<file path="config.mk">
export PLATFORM = asap7
export DESIGN_NAME = uart_tx_ctrl
export DESIGN_NICKNAME = d
export VERILOG_FILES = /design/src/rtl/uart_tx_ctrl.sv
export SDC_FILE = /design/constraint.sdc
export NUM_CORES = 1
export LEC_CHECK = 0
export BUFFER_PORTS_ARGS = -buffer_cell BUFx2_ASAP7_75t_R
export CAP_MARGIN = 15
export CELL_PAD_IN_SITES_DETAIL_PLACEMENT = 0
export CELL_PAD_IN_SITES_GLOBAL_PLACEMENT = 1
export CORE_MARGIN = 1
export CORE_UTILIZATION = 34
export CORNER = TC
export CTS_CLUSTER_DIAMETER = 40
export CTS_CLUSTER_SIZE = 10
export DETAILED_ROUTE_END_ITERATION = 16
export PLACE_DENSITY = 0.74
export SLEW_MARGIN = 20
export SYNTH_ARGS = -nofsm -noshare
export SYNTH_HDL_FRONTEND = slang
export SYNTH_SLANG_ARGS = --single-unit
</file>
<file path="constraint.sdc">
# times in ps, capacitances in fF
create_clock -name CLK -period 200 [get_ports CLK]
set_input_delay 10 -clock CLK [delete_from_list [all_inputs] [get_ports CLK]]
set_output_delay 10 -clock CLK [all_outputs]
set_load 2 [all_outputs]
</file>
<file path="src/rtl/uart_tx_ctrl.sv">
// UART transmit frame sequencer: steps the TX datapath through start, data,
// optional parity and stop bits, one bit per CLK, and accepts new bytes only
// while idle or on the last stop cycle so frames can run back to back.
module uart_tx_ctrl #(
  parameter int unsigned DATA_WIDTH = 8,
  parameter int unsigned STOP_BITS  = 1
) (
  input  logic                          CLK,
  input  logic                          RST,
  input  logic                          Data_Valid,
  input  logic                          PAR_EN,
  output logic                          Data_Load,
  output logic                          Ser_en,
  output logic [$clog2(DATA_WIDTH)-1:0] Bit_idx,
  output logic [1:0]                    Mux_sel,
  output logic                          Busy
);

  localparam int unsigned IDX_W  = $clog2(DATA_WIDTH);
  localparam int unsigned STOP_W = 1;

  localparam logic [IDX_W-1:0]  LAST_BIT  = IDX_W'(DATA_WIDTH - 1);
  localparam logic [STOP_W-1:0] LAST_STOP = STOP_W'(STOP_BITS - 1);

  localparam logic [1:0] MUX_START  = 2'b00;
  localparam logic [1:0] MUX_DATA   = 2'b01;
  localparam logic [1:0] MUX_PARITY = 2'b10;
  localparam logic [1:0] MUX_STOP   = 2'b11;

  typedef enum logic [2:0] {
    ST_IDLE   = 3'd0,
    ST_START  = 3'd1,
    ST_DATA   = 3'd2,
    ST_PARITY = 3'd3,
    ST_STOP   = 3'd4
  } state_e;

  state_e             state_q, state_d;
  logic [IDX_W-1:0]   bit_cnt_q, bit_cnt_d;
  logic [STOP_W-1:0]  stop_cnt_q, stop_cnt_d;
  logic               par_en_q, par_en_d;
  logic [1:0]         mux_sel_q, mux_sel_d;
  logic               busy_q, busy_d;
  logic               ser_en_q, ser_en_d;
  logic [IDX_W-1:0]   bit_idx_q, bit_idx_d;
  logic               last_stop;
  logic               accept;

  // Accept point: idle, or the final stop cycle for gapless back-to-back frames
  always_comb begin
    last_stop = (state_q == ST_STOP) && (stop_cnt_q == LAST_STOP);
    accept    = Data_Valid && !RST && ((state_q == ST_IDLE) || last_stop);
    Data_Load = accept;
  end

  // Next-state/counter logic, plus output decode from the next state so the
  // outputs come straight from flops
  always_comb begin
    state_d    = state_q;
    bit_cnt_d  = bit_cnt_q;
    stop_cnt_d = stop_cnt_q;
    par_en_d   = par_en_q;

    if (accept) begin
      par_en_d = PAR_EN;
    end

    case (state_q)
      ST_IDLE: begin
        if (accept) begin
          state_d = ST_START;
        end
      end
      ST_START: begin
        state_d   = ST_DATA;
        bit_cnt_d = '0;
      end
      ST_DATA: begin
        if (bit_cnt_q == LAST_BIT) begin
          bit_cnt_d  = '0;
          stop_cnt_d = '0;
          state_d    = par_en_q ? ST_PARITY : ST_STOP;
        end else begin
          bit_cnt_d = bit_cnt_q + IDX_W'(1);
        end
      end
      ST_PARITY: begin
        state_d    = ST_STOP;
        stop_cnt_d = '0;
      end
      ST_STOP: begin
        if (last_stop) begin
          stop_cnt_d = '0;
          state_d    = accept ? ST_START : ST_IDLE;
        end else begin
          stop_cnt_d = stop_cnt_q + STOP_W'(1);
        end
      end
      default: begin
        state_d    = ST_IDLE;
        bit_cnt_d  = '0;
        stop_cnt_d = '0;
        par_en_d   = 1'b0;
      end
    endcase

    mux_sel_d = MUX_STOP;
    busy_d    = 1'b1;
    ser_en_d  = 1'b0;
    bit_idx_d = '0;
    case (state_d)
      ST_IDLE:   busy_d = 1'b0;
      ST_START:  mux_sel_d = MUX_START;
      ST_DATA: begin
        mux_sel_d = MUX_DATA;
        ser_en_d  = 1'b1;
        bit_idx_d = bit_cnt_d;
      end
      ST_PARITY: mux_sel_d = MUX_PARITY;
      ST_STOP:   mux_sel_d = MUX_STOP;
      default:   busy_d = 1'b0;
    endcase
  end

  // State, counters and registered outputs; reset parks the line high
  always_ff @(posedge CLK or posedge RST) begin
    if (RST) begin
      state_q    <= ST_IDLE;
      bit_cnt_q  <= '0;
      stop_cnt_q <= '0;
      par_en_q   <= 1'b0;
      mux_sel_q  <= MUX_STOP;
      busy_q     <= 1'b0;
      ser_en_q   <= 1'b0;
      bit_idx_q  <= '0;
    end else begin
      state_q    <= state_d;
      bit_cnt_q  <= bit_cnt_d;
      stop_cnt_q <= stop_cnt_d;
      par_en_q   <= par_en_d;
      mux_sel_q  <= mux_sel_d;
      busy_q     <= busy_d;
      ser_en_q   <= ser_en_d;
      bit_idx_q  <= bit_idx_d;
    end
  end

  assign Mux_sel = mux_sel_q;
  assign Busy    = busy_q;
  assign Ser_en  = ser_en_q;
  assign Bit_idx = bit_idx_q;

endmodule

</file>
---- Yosys cells after proc, flatten, opt, wreduce, memory -nomap -nowiden ----
Cells that the tools add are included.
word-level totals
  input bits .............................. 4
  logic and storage cells ................. 51
  bits in registers ....................... 15
operators by class
  reductions and logical operators ........ 11
  equal/unequal tests ..................... 11
  bitwise logic cells ..................... 2
  multiplexer cells ....................... 17
  add/subtract/negate cells ............... 2
operator list
  kind                                                                     number
  3-bit two-way mux                                                        6
  3-bit one-hot mux with 5 select lines                                    1
  3-bit by 2-bit == test with 1-bit output, second input constant          4
  3-bit == test, second input constant                                     3
  1-bit two-way mux                                                        7
  3-bit by 1-bit == test with 1-bit output, second input constant          2
  2-bit one-hot mux with 3 select lines                                    1
  3-bit one-hot mux with 2 select lines                                    1
  5-bit OR reduction                                                       1
  4-bit OR reduction                                                       1
  3-bit by 1-bit adder with 3-bit output, second input constant            1
  1-bit logical AND                                                        3
  3-bit zero test                                                          1
  1-bit one-hot mux with 3 select lines                                    1
  3-bit OR reduction                                                       1
  2-bit by 1-bit inequality test with 1-bit output, second input constant  1
  2-bit inequality test, second input constant                             1
  1-bit NOT                                                                2
  2-bit AND reduction                                                      1
  2-bit OR reduction                                                       1
  1-bit adder, second input constant                                       1
  1-bit zero test                                                          1
  1-bit logical OR                                                         1

---- Logic depth before layout (Yosys ltp) ----
Gate-level depths: netlist of the first run.
  word-level depth ........................ 10
  depth in mapped cells ................... 5
  gate-level depth less buffers ........... 4

---- Worst setup path before layout of the first run ----
Ideal clock, no wire load.
  path kind ............................... flip-flop to flip-flop
  start ................................... register bit_cnt_q[1]
  end ..................................... register state_q[0]
  slack ................................... -17.5 ps
  arrival ................................. 189.8 ps
  stages on the path, launching flop included .. 4
  required time ........................... 172.4 ps
  setup time .............................. 27.6 ps
  cells stage by stage .................... DFFASRHQNx1 > OR3x1 > OR5x1 > NAND2x2
on the way
  cells in the longest elaborated chain, start to end .. 3
RTL lines
  what                                   line  text
  start: declaration                     39    logic [IDX_W-1:0] bit_cnt_q, bit_cnt_d;
  start signal: assignment               138   bit_cnt_q <= bit_cnt_d;
  3-bit == test                          79    if (bit_cnt_q == LAST_BIT) begin
  3-bit two-way mux                      79
  3-bit one-hot mux with 5 select lines  68    case (state_q)
  via state_d[0]                         38    state_e state_q, state_d;
  end signal: assignment                 137   state_q <= state_d;
  end: declaration                       38
The timed path passes the listed nets, and every way through them passes these cells.
A chain may end at the register's enable or synchronous reset.

---- Worst setup path after layout of the first run ----
  start ................................... register state_q[0]
  end ..................................... output Data_Load
on the way
  cells in the longest elaborated chain, start to end .. 4
  elaborated cells between the ends (all ways) .. 5
  those cells by class .................... eq/ne: 1; reduce/logical: 4
RTL lines
  what                 line  text
  3-bit == test        51    last_stop = (state_q == ST_STOP) && (stop_cnt_q == LAST_STOP);
  1-bit logical AND    51
  1-bit logical OR *   52    accept = Data_Valid && !RST && ((state_q == ST_IDLE) || last_stop);
  1-bit logical AND *  52
  end: declaration     12    output logic Data_Load,
Mark *: on every way between the ends. The rest lies on a longest branch, timed or not.

==> summary.txt, run 1 <==
Finish
  – Layout cell share with drive strength beyond 1: 45.0%
  – Synthesis-to-finish area growth: 51.0%
  – Final core utilization: 52.6%
  – Diode count: 0
  – Post-Layout Cell Count: 160
  – # nets final: 126

Clock network
  – # clock sinks: 14
  – H-tree Lvls: 1
  – Root buf cell: BUFx2
  – CTS tree: built
  – Total CTS buffers: 3
  – Clk slew on worst S/H paths: 23 ps
  – Clk buf depth: 2
  – Later-pin clock latency in the skew report: 41 ps

Global route
  – Pin count of the biggest net entering global routing: 9
  – Grt total ovfl: 0
  – First-pass GRT wire length: 304 um
  – Vias in the first global route: about 700
  – Total Routing Usage GR: 4.23%

Timing
  – RSZ-0062 raised after global routing: true
  – Slew headroom: between 80% and 90%
  – Final Hold Violating Endpoints: 0
  – Fin crit share: 101%
  – Final setup violation count: 1
  – Final min period: between 200 and 250 ps
  – Final max-slew violation count: 0
  – Layout Skew: between 2 and 3 ps
  – PnR worst setup slack: -1.79 ps
  – Worst-margin pin slew: 60.8 ps
  – F_max: just under 5000 MHz

Routing
  – First DRT Iteration DRCs: 23
  – Vias per Instance: slightly below 5
  – Routed M3 length: 94 um
  – # DRC: 0
  – Drt wl/cell: 1.16 um
  – Routed wl M4: 18 um
  – Drt pass-1 iters: 2
  – M2 wire length: 68 um
  – Post-route ant nets: 0
  – Drt total wl: 186 um
  – Routed vias: 774

Floorplan
  – Core area: 29.5 um2
  – Starting Density: a little over a third
  – Chip height: 7.49 um
  – # rows: 20
  – Chip Width: 7.49 um
  – I/O Pins: 12
  – Area of the die: about 56 um2

Synthesis
  – Syn. warnings: 1
  – Yosys reg bits: 14
  – Syn_area_per_cell: 0.143 um2
  – Distinct cell type count after synthesis: 27
  – Mapped Area: 10.3 um2
  – Post-Syn Instances: 72
  – Sequential area share after synthesis: 51.7%

Power and ir drop
  – Peak supply drop: around 13000 uV
  – Power per cell area: approximately 31000 mW/mm2
  – Total leakage power: 11.6 nW

Worst setup path
  – WS Path Type: flip-flop to output port
  – Crit start category: flip-flop
  – Crit path arrival time: 192 ps
  – Worst-path cell chain: NAND2x1 > OR3x2 > INVx2 > BUFx6f
  – R2r worst-path depth: 5
  – Required @ worst endpoint: about 190 ps
  – Setup crit end kind: output port
  – CP max stage cell: DFFASRHQNx1
  – Max stage delay on crit path: 65 ps
  – Worst-path maximum fanout: 2

Place
  – Placed instance count: 147
  – Port bufs: 11
  – GPL Wtd Cong: 0.471
  – HPWL Detailed: ~130 um

Status
  – Failing checks: setup timing
  – Status: finished with violations

Hold path
  – Hold path depth: 4
  – Worst hold path class: input port to flip-flop

Run
  – Max-Cap Viols: 0
[synth_stat cells (all sizes together)]
library cell	count	area share, %
XOR2	1	1.6
OR4	2	2.0
TIEHI	1	0.43
OR2	1	0.85
OR3	2	1.8
OR5	1	1.1
BUF	3	3.0
INV	18	8.2
AOI221	1	2.0
NOR2	3	2.6
AOI211	1	1.7
DFFASRHQN	14	52
AND4	2	2.0
AO21	7	6.0
OA21	3	3.0
AND2	3	2.6
OAI21	1	1.1
NOR3	1	1.6
AND3	3	2.6
AO32	1	1.1
NAND2	3	3.1
[sequential cells by signal (all words and copies together) (netlist names)]
register and cells:
bit_cnt_q 3, Ser_en 1, state_q 3, par_en_q 1, Busy 1, Bit_idx 3
Mux_sel 2
[final timing paths]
check	startpoint	endpoint	slack, ps
max in group asynchronous	RST	state_q[1]	130
max	state_q[0]	Data_Load	-2
min in group asynchronous	RST	Bit_idx[2]	11
max reg2reg	state_q[1]	bit_cnt_q[2]	0.7
min	PAR_EN	par_en_q	6
min reg2reg	par_en_q	par_en_q	67
[cell families after synthesis]
kind of cell	after synthesis	synth area share [%]
AND/OR/NAND/NOR	21	20.2
buffers and inverters	21	11.2
AO/OA/AOI/OAI	14	14.9
flip-flops	14	51.7
XOR/XNOR	1	1.56
other	1	0.426
[critical path: cells and delay by family (launching register included)]
kind / cells / cell delay (ps)
buffers and inverters: 2 / 29
and+or+nand+nor: 2 / 55
DFF: 1 / 65
[area by class of cell]
| cell class | count | area [um2] |
|---|---|---|
| Fill cell | 147 | 14.0 |
| Sequential cell | 14 | 5.31 |
| Multi-Input combinational cell | 36 | 4.01 |
| Timing Repair Buffer | 35 | 3.31 |
| Tap cell | 40 | 1.17 |
| Inverter | 18 | 0.875 |
| Tie cell | 14 | 0.612 |
| Clock buffer | 3 | 0.219 |
[where the power goes]
group	switching (mW)	leakage, nW	internal (mW)
Combinational	0.131	9.02	0.163
Sequential	0.0177	2.39	0.132
Clock	0.0246	0.205	0.0156
Total	0.173	11.6	0.311
[routing by layer]
| layer | up-vias | share of wire, % | track usage (%) |
|---|---|---|---|
| M1 | 312 | - | - |
| M2 | 413 | 37 | 8.98 |
| M3 | 40 | 51 | 8.36 |
| M4 | 9 | 9.7 | 1.74 |
| M5 | 0 | 2.7 | 1.63 |
| M6 | 0 | 0 | 0 |
| M7 | - | 0 | 0 |
[cell usage in the layout, fill, tap and decap left out]
| master | instances |
|---|---|
| BUFx2 | 16 |
| AND2x4 | 1 |
| INVx2 | 1 |
| AOI211x1 | 1 |
| AND2x2 | 2 |
| OR3x1 | 1 |
| OA21x2 | 3 |
| AND3x4 | 1 |
| NOR2x1 | 2 |
| OR5x1 | 1 |
| NOR3x1 | 1 |
| DFFASRHQNx1 | 14 |
| OR4x1 | 2 |
| AND4x1 | 2 |
| BUFx4f | 1 |
| INVx1 | 15 |
| AO21x1 | 7 |
| AND3x2 | 1 |
| NAND2x2 | 1 |
| BUFx6f | 7 |
| AOI221x1 | 1 |
| AO32x1 | 1 |
| XOR2x2 | 1 |
| OR2x2 | 1 |
| INVx3 | 1 |
| AND3x1 | 1 |
| NAND2x1 | 2 |
| NOR2x2 | 1 |
| BUFx3 | 14 |
| OAI21x1 | 1 |
| OR3x2 | 1 |
| TIEHIx1 | 14 |
| INVx4 | 1 |
[metrics by stage]
stage	area (um2)	hold slack (ps)	total power, mW	worst slack [ps]	TNS (ps)
after floorplan	10.9	17.8	0.326	-8.74	-8.74
after global placement	13.8	26.2	0.399	6.28	0
after detailed placement	13.8	26.5	0.401	4.72	0
after CTS	14.7	4.06	0.453	-1.64	-1.64
after global routing	15.5	3.19	0.503	-10.1	-30.9
final	15.5	5.67	0.484	-1.79	-1.79
[repair_timing]
action | 4_1_cts | 5_1_grt
setup buffers | 4 | 3
setup endpoints to repair | 1 | 8
resized for setup | 3 | 14
hold endpoints to repair | 7 | 0
hold buffers | 3 | 0
pin swaps | 1 | 9
Power figures use the tool's default switching activity.
==> run 2, diff against run 1 <==
--- a/config.mk
+++ b/config.mk
@@ -15,7 +15,7 @@
 export CTS_CLUSTER_DIAMETER = 40
 export CTS_CLUSTER_SIZE = 10
 export DETAILED_ROUTE_END_ITERATION = 16
-export PLACE_DENSITY = 0.74
+export PLACE_DENSITY_LB_ADDON = 0.1
 export SLEW_MARGIN = 20
 export SYNTH_ARGS = -nofsm -noshare
 export SYNTH_HDL_FRONTEND = slang
==> run 2 against run 1 <==
  * The flow still finishes with violations (setup timing)
  * Sequential share of layout area rose by 1.2 points
  * Clock skew about the same
  * Utilization decreased by 1.8 points
  * Via count shrank 6.1%
  * Critical path type unchanged
  * Largest cell class unchanged
  * Largest power group unchanged
==> summary.txt, run 2 (synthesized netlist as in run 1, its figures left out) <==
Clock network
  – Clk slew on worst S/H paths: 25 ps (+2 ps)
  – Root buf cell: BUFx2
  – CTS tree: built
  – Later-pin clock latency in the skew report: 42 ps (about the same)
  – H-tree Lvls: 1 (unchanged)
  – # clock sinks: 14 (unchanged)
  – Total CTS buffers: 3 (unchanged)
  – Clk buf depth: 2 (unchanged)

Finish
  – Final core utilization: 50.8% (-1.8 points)
  – Most frequent cells in the layout: BUFx2 (16), INVx1 (15), DFFASRHQNx1 (14), TIEHIx1 (14), BUFx3 (14)
  – Synthesis-to-finish area growth: 45.9%
  – Post-Layout Cell Count: 156 (-2.5%)
  – # nets final: 122 (-3.2%)
  – Diode count: 0 (unchanged)
  – Layout cell share with drive strength beyond 1: 42.2% (-2.8 points)
  – Most common cell after layout, fill and taps aside: BUFx2

Place
  – Place WS: 5.52 ps (+0.801 ps)
  – HPWL Detailed: 139 um (+3.0%)
  – GPL Wtd Cong: 0.465 (-1.2%)
  – Placed instance count: 145 (-1.4%)
  – Port bufs: 11 (unchanged)

Power and ir drop
  – Total leakage power: 10.7 nW (-8.3%)
  – Power per cell area: 31000 mW/mm2 (-0.64%)
  – Peak supply drop: 11000 uV (-16%)
  – Total power: 0.465 mW (-4.0%)

Timing
  – Slew headroom: 79.8% (-1.2 points)
  – F_max: 4930 MHz (-0.50%)
  – Final setup violation count: 2 (+1)
  – Layout Skew: 2.72 ps (+0.0283 ps)
  – Fin crit share: 101% (+0.51 points)
  – RSZ-0062 raised after global routing: true
  – Final min period: 203 ps (+1.01 ps)
  – Worst hold slack: 4.11 ps (-1.56 ps)
  – Final Hold Violating Endpoints: 0 (unchanged)
  – Worst-margin pin slew: 64.5 ps (+3.71 ps)
  – PnR worst setup slack: -2.81 ps (-1.01 ps)
  – Final max-slew violation count: 0 (unchanged)

Worst setup path
  – Setup crit end kind: output port
  – FF-to-FF setup slack: -0.8 ps (about the same)
  – Required @ worst endpoint: 190 ps (about the same)
  – Crit path buf inv count: 2 (unchanged)
  – WS Path Type: flip-flop to output port
  – Crit path arrival time: 193 ps (about the same)
  – Max stage delay on crit path: 69 ps (+4 ps)
  – Delay-heaviest family, CP: flip-flops
  – Crit start category: flip-flop
  – R2r worst-path depth: 6 (+1)
  – CP max stage cell: DFFASRHQNx1
  – Worst-path cell chain: NAND2x1 > OR3x2 > INVx2 > BUFx3
  – Worst-path maximum fanout: 3 (+1)
  – Stages on the worst setup path: 4 (unchanged)

Floorplan
  – I/O Pins: 12 (unchanged)
  – Core area: 29.5 um2 (unchanged)
  – Chip height: 7.49 um (unchanged)
  – # rows: 20 (unchanged)
  – Chip Width: 7.49 um (unchanged)
  – Starting Density: 34.8% (unchanged)
  – Area of the die: 56.2 um2 (unchanged)

Routing
  – Routed vias: 727 (-6.1%)
  – M2 wire length: 71 um (+4.4%)
  – Routed wl M4: 13 um (-28%)
  – Drt total wl: 178 um (-4.3%)
  – First DRT Iteration DRCs: 4 (-83%)
  – Post-route ant nets: 0 (unchanged)
  – Drt pass-1 iters: 3 (+1)
  – Routed M3 length: 86 um (-8.5%)
  – Drt wl/cell: 1.14 um (-1.8%)
  – Vias per Instance: 4.66 (-3.7%)
  – # DRC: 0 (unchanged)

Global route
  – Vias in the first global route: 710 (+1.9%)
  – Pin count of the biggest net entering global routing: 9 (unchanged)
  – First-pass GRT wire length: 307 um (+0.99%)
  – Total Routing Usage GR: 4.28% (+0.055 points)
  – Grt total ovfl: 0 (unchanged)

Hold path
  – Hold path depth: 4 (unchanged)
  – Worst hold path class: input port to flip-flop

Status
  – Status: finished with violations
  – Failing checks: setup timing

Run
  – Max-Cap Viols: 0 (unchanged)
## run 2: cell types whose count changed in the layout (fill, tap and decap cells not counted), sizes merged
cell	before	now
BUF	38	34
## run 2: worst paths after layout
| path | from | endpoint |
|---|---|---|
| worst max-delay path | state_q[1] | Data_Load |
| worst min-delay path | PAR_EN | par_en_q |
| worst max register to register | state_q[0] | bit_cnt_q[1] |
| worst min register to register | par_en_q | par_en_q |
| max in group asynchronous | RST | bit_cnt_q[1] |
| min in group asynchronous | RST | Bit_idx[2] |
## run 2: per-layer routing
layer  GRT usage [%]  part of all wire (%)
M2              9.16                    40
M3              8.09                    48
M4              1.67                   7.3
M5              2.22                   3.4
M6                 0                     0
M7                 0                     0
## run 2: timing repair
item / 4_1_cts / 5_1_grt
gates resized for setup: 5 / 5
endpoints found under the hold margin: 7 / 0
setup buffers: 5 / 0
setup endpoints to repair: 1 / 6
hold buffers: 3 / 0
pin swaps: 3 / 4
## run 2: area by class of cell
| type | instances | area [um2] |
|---|---|---|
| tie | 14 | 0.612 |
| sequential | 14 | 5.31 |
| multi-input combinational | 36 | 4.05 |
| inverter | 18 | 0.860 |
| fill | 164 | 14.5 |
| timing repair buffer | 31 | 2.76 |
| tap | 40 | 1.17 |
| clock buffer | 3 | 0.219 |
## run 2: worst register-to-register path: stages (launching register included)
cell	delay, ps
DFFASRHQNx1	69
BUFx3	27
BUFx6f	20
NOR2x1	11
AO21x1	16
AO21x1	17
AO32x1	24
## run 2: per-stage QoR
stage | instance area (um2) | TNS [ps]
floorplan | 10.9 | -8.74
global placement | 13.7 | 0
detailed placement | 13.7 | 0
CTS | 14.8 | -3.71
global route | 15.0 | -17.4
finish | 15.0 | -3.56
## run 2: power breakdown
part	switching, mW	leakage, nW	total, mW	internal [mW]
sequential	0.0179	2.39	0.150	0.132
combinational	0.123	8.06	0.274	0.150
clock	0.0257	0.205	0.0413	0.0156
==> run 3, diff against run 2 <==
--- a/config.mk
+++ b/config.mk
@@ -16,6 +16,7 @@
 export CTS_CLUSTER_SIZE = 10
 export DETAILED_ROUTE_END_ITERATION = 16
 export PLACE_DENSITY_LB_ADDON = 0.1
+export RECOVER_POWER = 50
 export SLEW_MARGIN = 20
 export SYNTH_ARGS = -nofsm -noshare
 export SYNTH_HDL_FRONTEND = slang
==> constraint.sdc (replaced) <==
# times in ps, capacitances in fF
create_clock -name CLK -period 260 [get_ports CLK]
set_input_delay 13 -clock CLK [delete_from_list [all_inputs] [get_ports CLK]]
set_output_delay 13 -clock CLK [all_outputs]
set_load 2 [all_outputs]
==> run 3 against run 2 <==
  * Highest routed layer unchanged
  * Flip-flop and latch count stayed put
  * Global-route usage is 0.38 points lower
  * Via count fell by 6.7%
  * Largest cell class unchanged
  * The run now ends clean
  * Power is 28% lower
  * Critical path depth up 1
  * Count of clock-buffer cells in the layout up 1
  * Die area did not move
  * Clock power is 9.4% higher
==> summary.txt, run 3 (synthesized netlist as in run 1, its figures left out) <==
Place
  – HPWL Detailed: 124 um (-11%)
  – Dpl cell area: 13.1 um2 (-4.2%)
  – GPL Wtd Cong: 0.465 (about the same)
  – Port bufs: 11 (unchanged)

Power and ir drop
  – Logic gate share of total power: 52.0% (-6.9 points)
  – Power per cell area: 24400 mW/mm2 (-22%)
  – P_sw: 0.121 mW (-27%)
  – Peak supply drop: 9050 uV (-18%)
  – Total leakage power: 8.76 nW (-18%)
  – Internal power: 0.215 mW (-28%)
  – Clk pwr share: 13.4% (+4.5 points)
  – Sw Ratio: 36.0% (+0.095 points)
  – Sequential fraction of design power: 34.6% (+2.4 points)

Timing
  – Layout Skew: 3.73 ps (+1.01 ps)
  – Slew headroom: 61.9% (-18 points)
  – RSZ-0062 raised after global routing: false
  – Final max-slew violation count: 0 (unchanged)
  – Final min period: approximately 250 ps
  – Final Hold Violating Endpoints: 0 (unchanged)
  – Sum Neg Setup Slack: 0 ps (+3.56 ps)
  – Fin crit share: between 90 and 100%
  – Worst-margin pin slew: 122 ps (+57.5 ps)
  – Final setup violation count: 0 (-2)
  – F_max: 4060 MHz

Clock network
  – # clock sinks: 14 (unchanged)
  – CTS tree: built
  – Clk slew on worst S/H paths: 26 ps (about the same)
  – H-tree Lvls: 1 (unchanged)
  – Root buf cell: BUFx2
  – Later-pin clock latency in the skew report: 43 ps (about the same)
  – Clk buf depth: 2 (unchanged)
  – Total CTS buffers: 3 (unchanged)

Floorplan
  – Chip height: 7.49 um (unchanged)
  – I/O Pins: 12 (unchanged)
  – Starting Density: 34.8% (unchanged)
  – # rows: 20 (unchanged)
  – Area of the die: 56.2 um2 (unchanged)
  – Chip Width: 7.49 um (unchanged)
  – Core area: 29.5 um2 (unchanged)

Worst setup path
  – Crit path buf inv count: 3 (+1)
  – WS Path Type: flip-flop to output port
  – Crit start category: flip-flop
  – Crit path arrival time: 233 ps (+41 ps)
  – FF-to-FF setup slack: 45 ps (+46 ps)
  – Worst-path maximum fanout: 5 (+2)
  – Max stage delay on crit path: 65 ps (-4 ps)
  – Delay-heaviest family, CP: buffers and inverters
  – Required @ worst endpoint: 247 ps (+57 ps)
  – R2r worst-path depth: 5 (-1)
  – RR Endpoint: Bit_idx[2]
  – CP max stage cell: DFFASRHQNx1
  – Setup crit end kind: output port
  – Worst-path cell chain: BUFx3 > NAND2x1 > OR3x2 > INVx2 > BUFx2
  – Worst reg2reg path startpoint: state_q[1]

Routing
  – M2 wire length: 61 um (-14%)
  – Drt pass-1 iters: 3 (unchanged)
  – Drt total wl: 161 um (-9.6%)
  – Drt wl/cell: 1.09 um (-4.7%)
  – Vias per Instance: 4.58 (-1.7%)
  – Routed wl M4: 9 um (-31%)
  – Routed M3 length: 79 um (-8.1%)
  – Routed vias: 678 (-6.7%)
  – Post-route ant nets: 0 (unchanged)
  – # DRC: 0 (unchanged)
  – First DRT Iteration DRCs: 1 (-3)

Finish
  – Design area: 13.8 um2 (-7.7%)
  – Layout cell share with drive strength beyond 1: 35.2% (-7.1 points)
  – Final core utilization: 46.9% (-3.9 points)
  – Most frequent cells in the layout: INVx1 (16), BUFx2 (16), DFFASRHQNx1 (14), TIEHIx1 (14), BUFx3 (9)
  – Storage cell area: 5.31 um2 (unchanged)
  – Diode count: 0 (unchanged)
  – Fillers: 167 (+1.8%)
  – Footprint of the multi-input gates: 3.76 um2 (-7.2%)
  – # nets final: 113 (-7.4%)
  – Synthesis-to-finish area growth: 34.7%

Hold path
  – Hold Path End: par_en_q
  – Hold path depth: 4 (unchanged)
  – Worst hold path class: input port to flip-flop
  – Worst Hold Launch: PAR_EN

Status
  – Status: finished clean

Global route
  – Vias in the first global route: 689 (-3.0%)
  – Total Routing Usage GR: 3.90% (-0.38 points)
  – First-pass GRT wire length: 278 um (-9.4%)
  – Pin count of the biggest net entering global routing: 15 (+6)
  – Grt total ovfl: 0 (unchanged)

Run
  – Max-Cap Viols: 0 (unchanged)
==> run 3: worst max path at each step <==
stage               cells past startpoint  slack (ps)    startpoint          to
finish                                  5          14    state_q[1]   Data_Load
global placement                        3          48  bit_cnt_q[2]  state_q[0]
global route                            5           5    state_q[1]   Data_Load
detailed placement                      3          46  bit_cnt_q[2]  state_q[0]
CTS                                     5           4    state_q[1]   Data_Load
floorplan                               3          43  bit_cnt_q[1]  state_q[0]
==> run 3: power groups by stage <==
| stage | logic (mW) | clock network [mW] | registers [mW] |
|---|---|---|---|
| final | 0.175 | 0.0452 | 0.116 |
| after global routing | 0.184 | 0.0483 | 0.118 |
| after CTS | 0.169 | 0.0464 | 0.119 |
| after detailed placement | 0.168 | 0 | 0.121 |
| after global placement | 0.169 | 0 | 0.121 |
| after floorplan | 0.130 | 0 | 0.120 |
==> run 3: what timing repair did <==
action | CTS | global route
hold buffers | 2 | 0
setup buffers | 0 | 2
resized for setup | 0 | 0
setup endpoints to repair | 0 | 1
hold endpoints to repair | 13 | 0
==> run 3: layer usage <==
layer | global-route usage [%] | up-vias | share of wire, %
M7 | 0 | - | 0
M6 | 0 | 0 | 0
M5 | 2.96 | 0 | 6.2
M4 | 1.52 | 11 | 5.6
M3 | 7.37 | 21 | 49
M2 | 7.48 | 359 | 38
M1 | - | 287 | -
==> run 3: per-stage QoR <==
stage	hold slack, ps	std cells	power (mW)	worst slack, ps
2_1_floorplan	20.8	85	0.249	42.5
3_3_place_gp	41.0	140	0.290	48.1
3_5_place_dp	40.8	140	0.289	46.4
4_1_cts	5.03	146	0.334	4.40
5_1_grt	7.75	148	0.350	4.88
6_report	6.95	148	0.337	13.7
==> run 3: layout make-up <==
class,count,share of cell area [%]
sequential,14,38.4
multi-input combinational,36,27.2
timing repair buffer,22,12.6
tap,40,8.44
inverter,18,6.12
tie,14,4.43
clock buffer,4,2.85
==> run 3: worst register-to-register path, delay by kind of cell, from the launching register on <==
| family | cells | stage delay [ps] |
|---|---|---|
| simple gates | 2 | 68 |
| flops | 1 | 66 |
| buf+inv | 2 | 41 |
| compound gates | 1 | 22 |
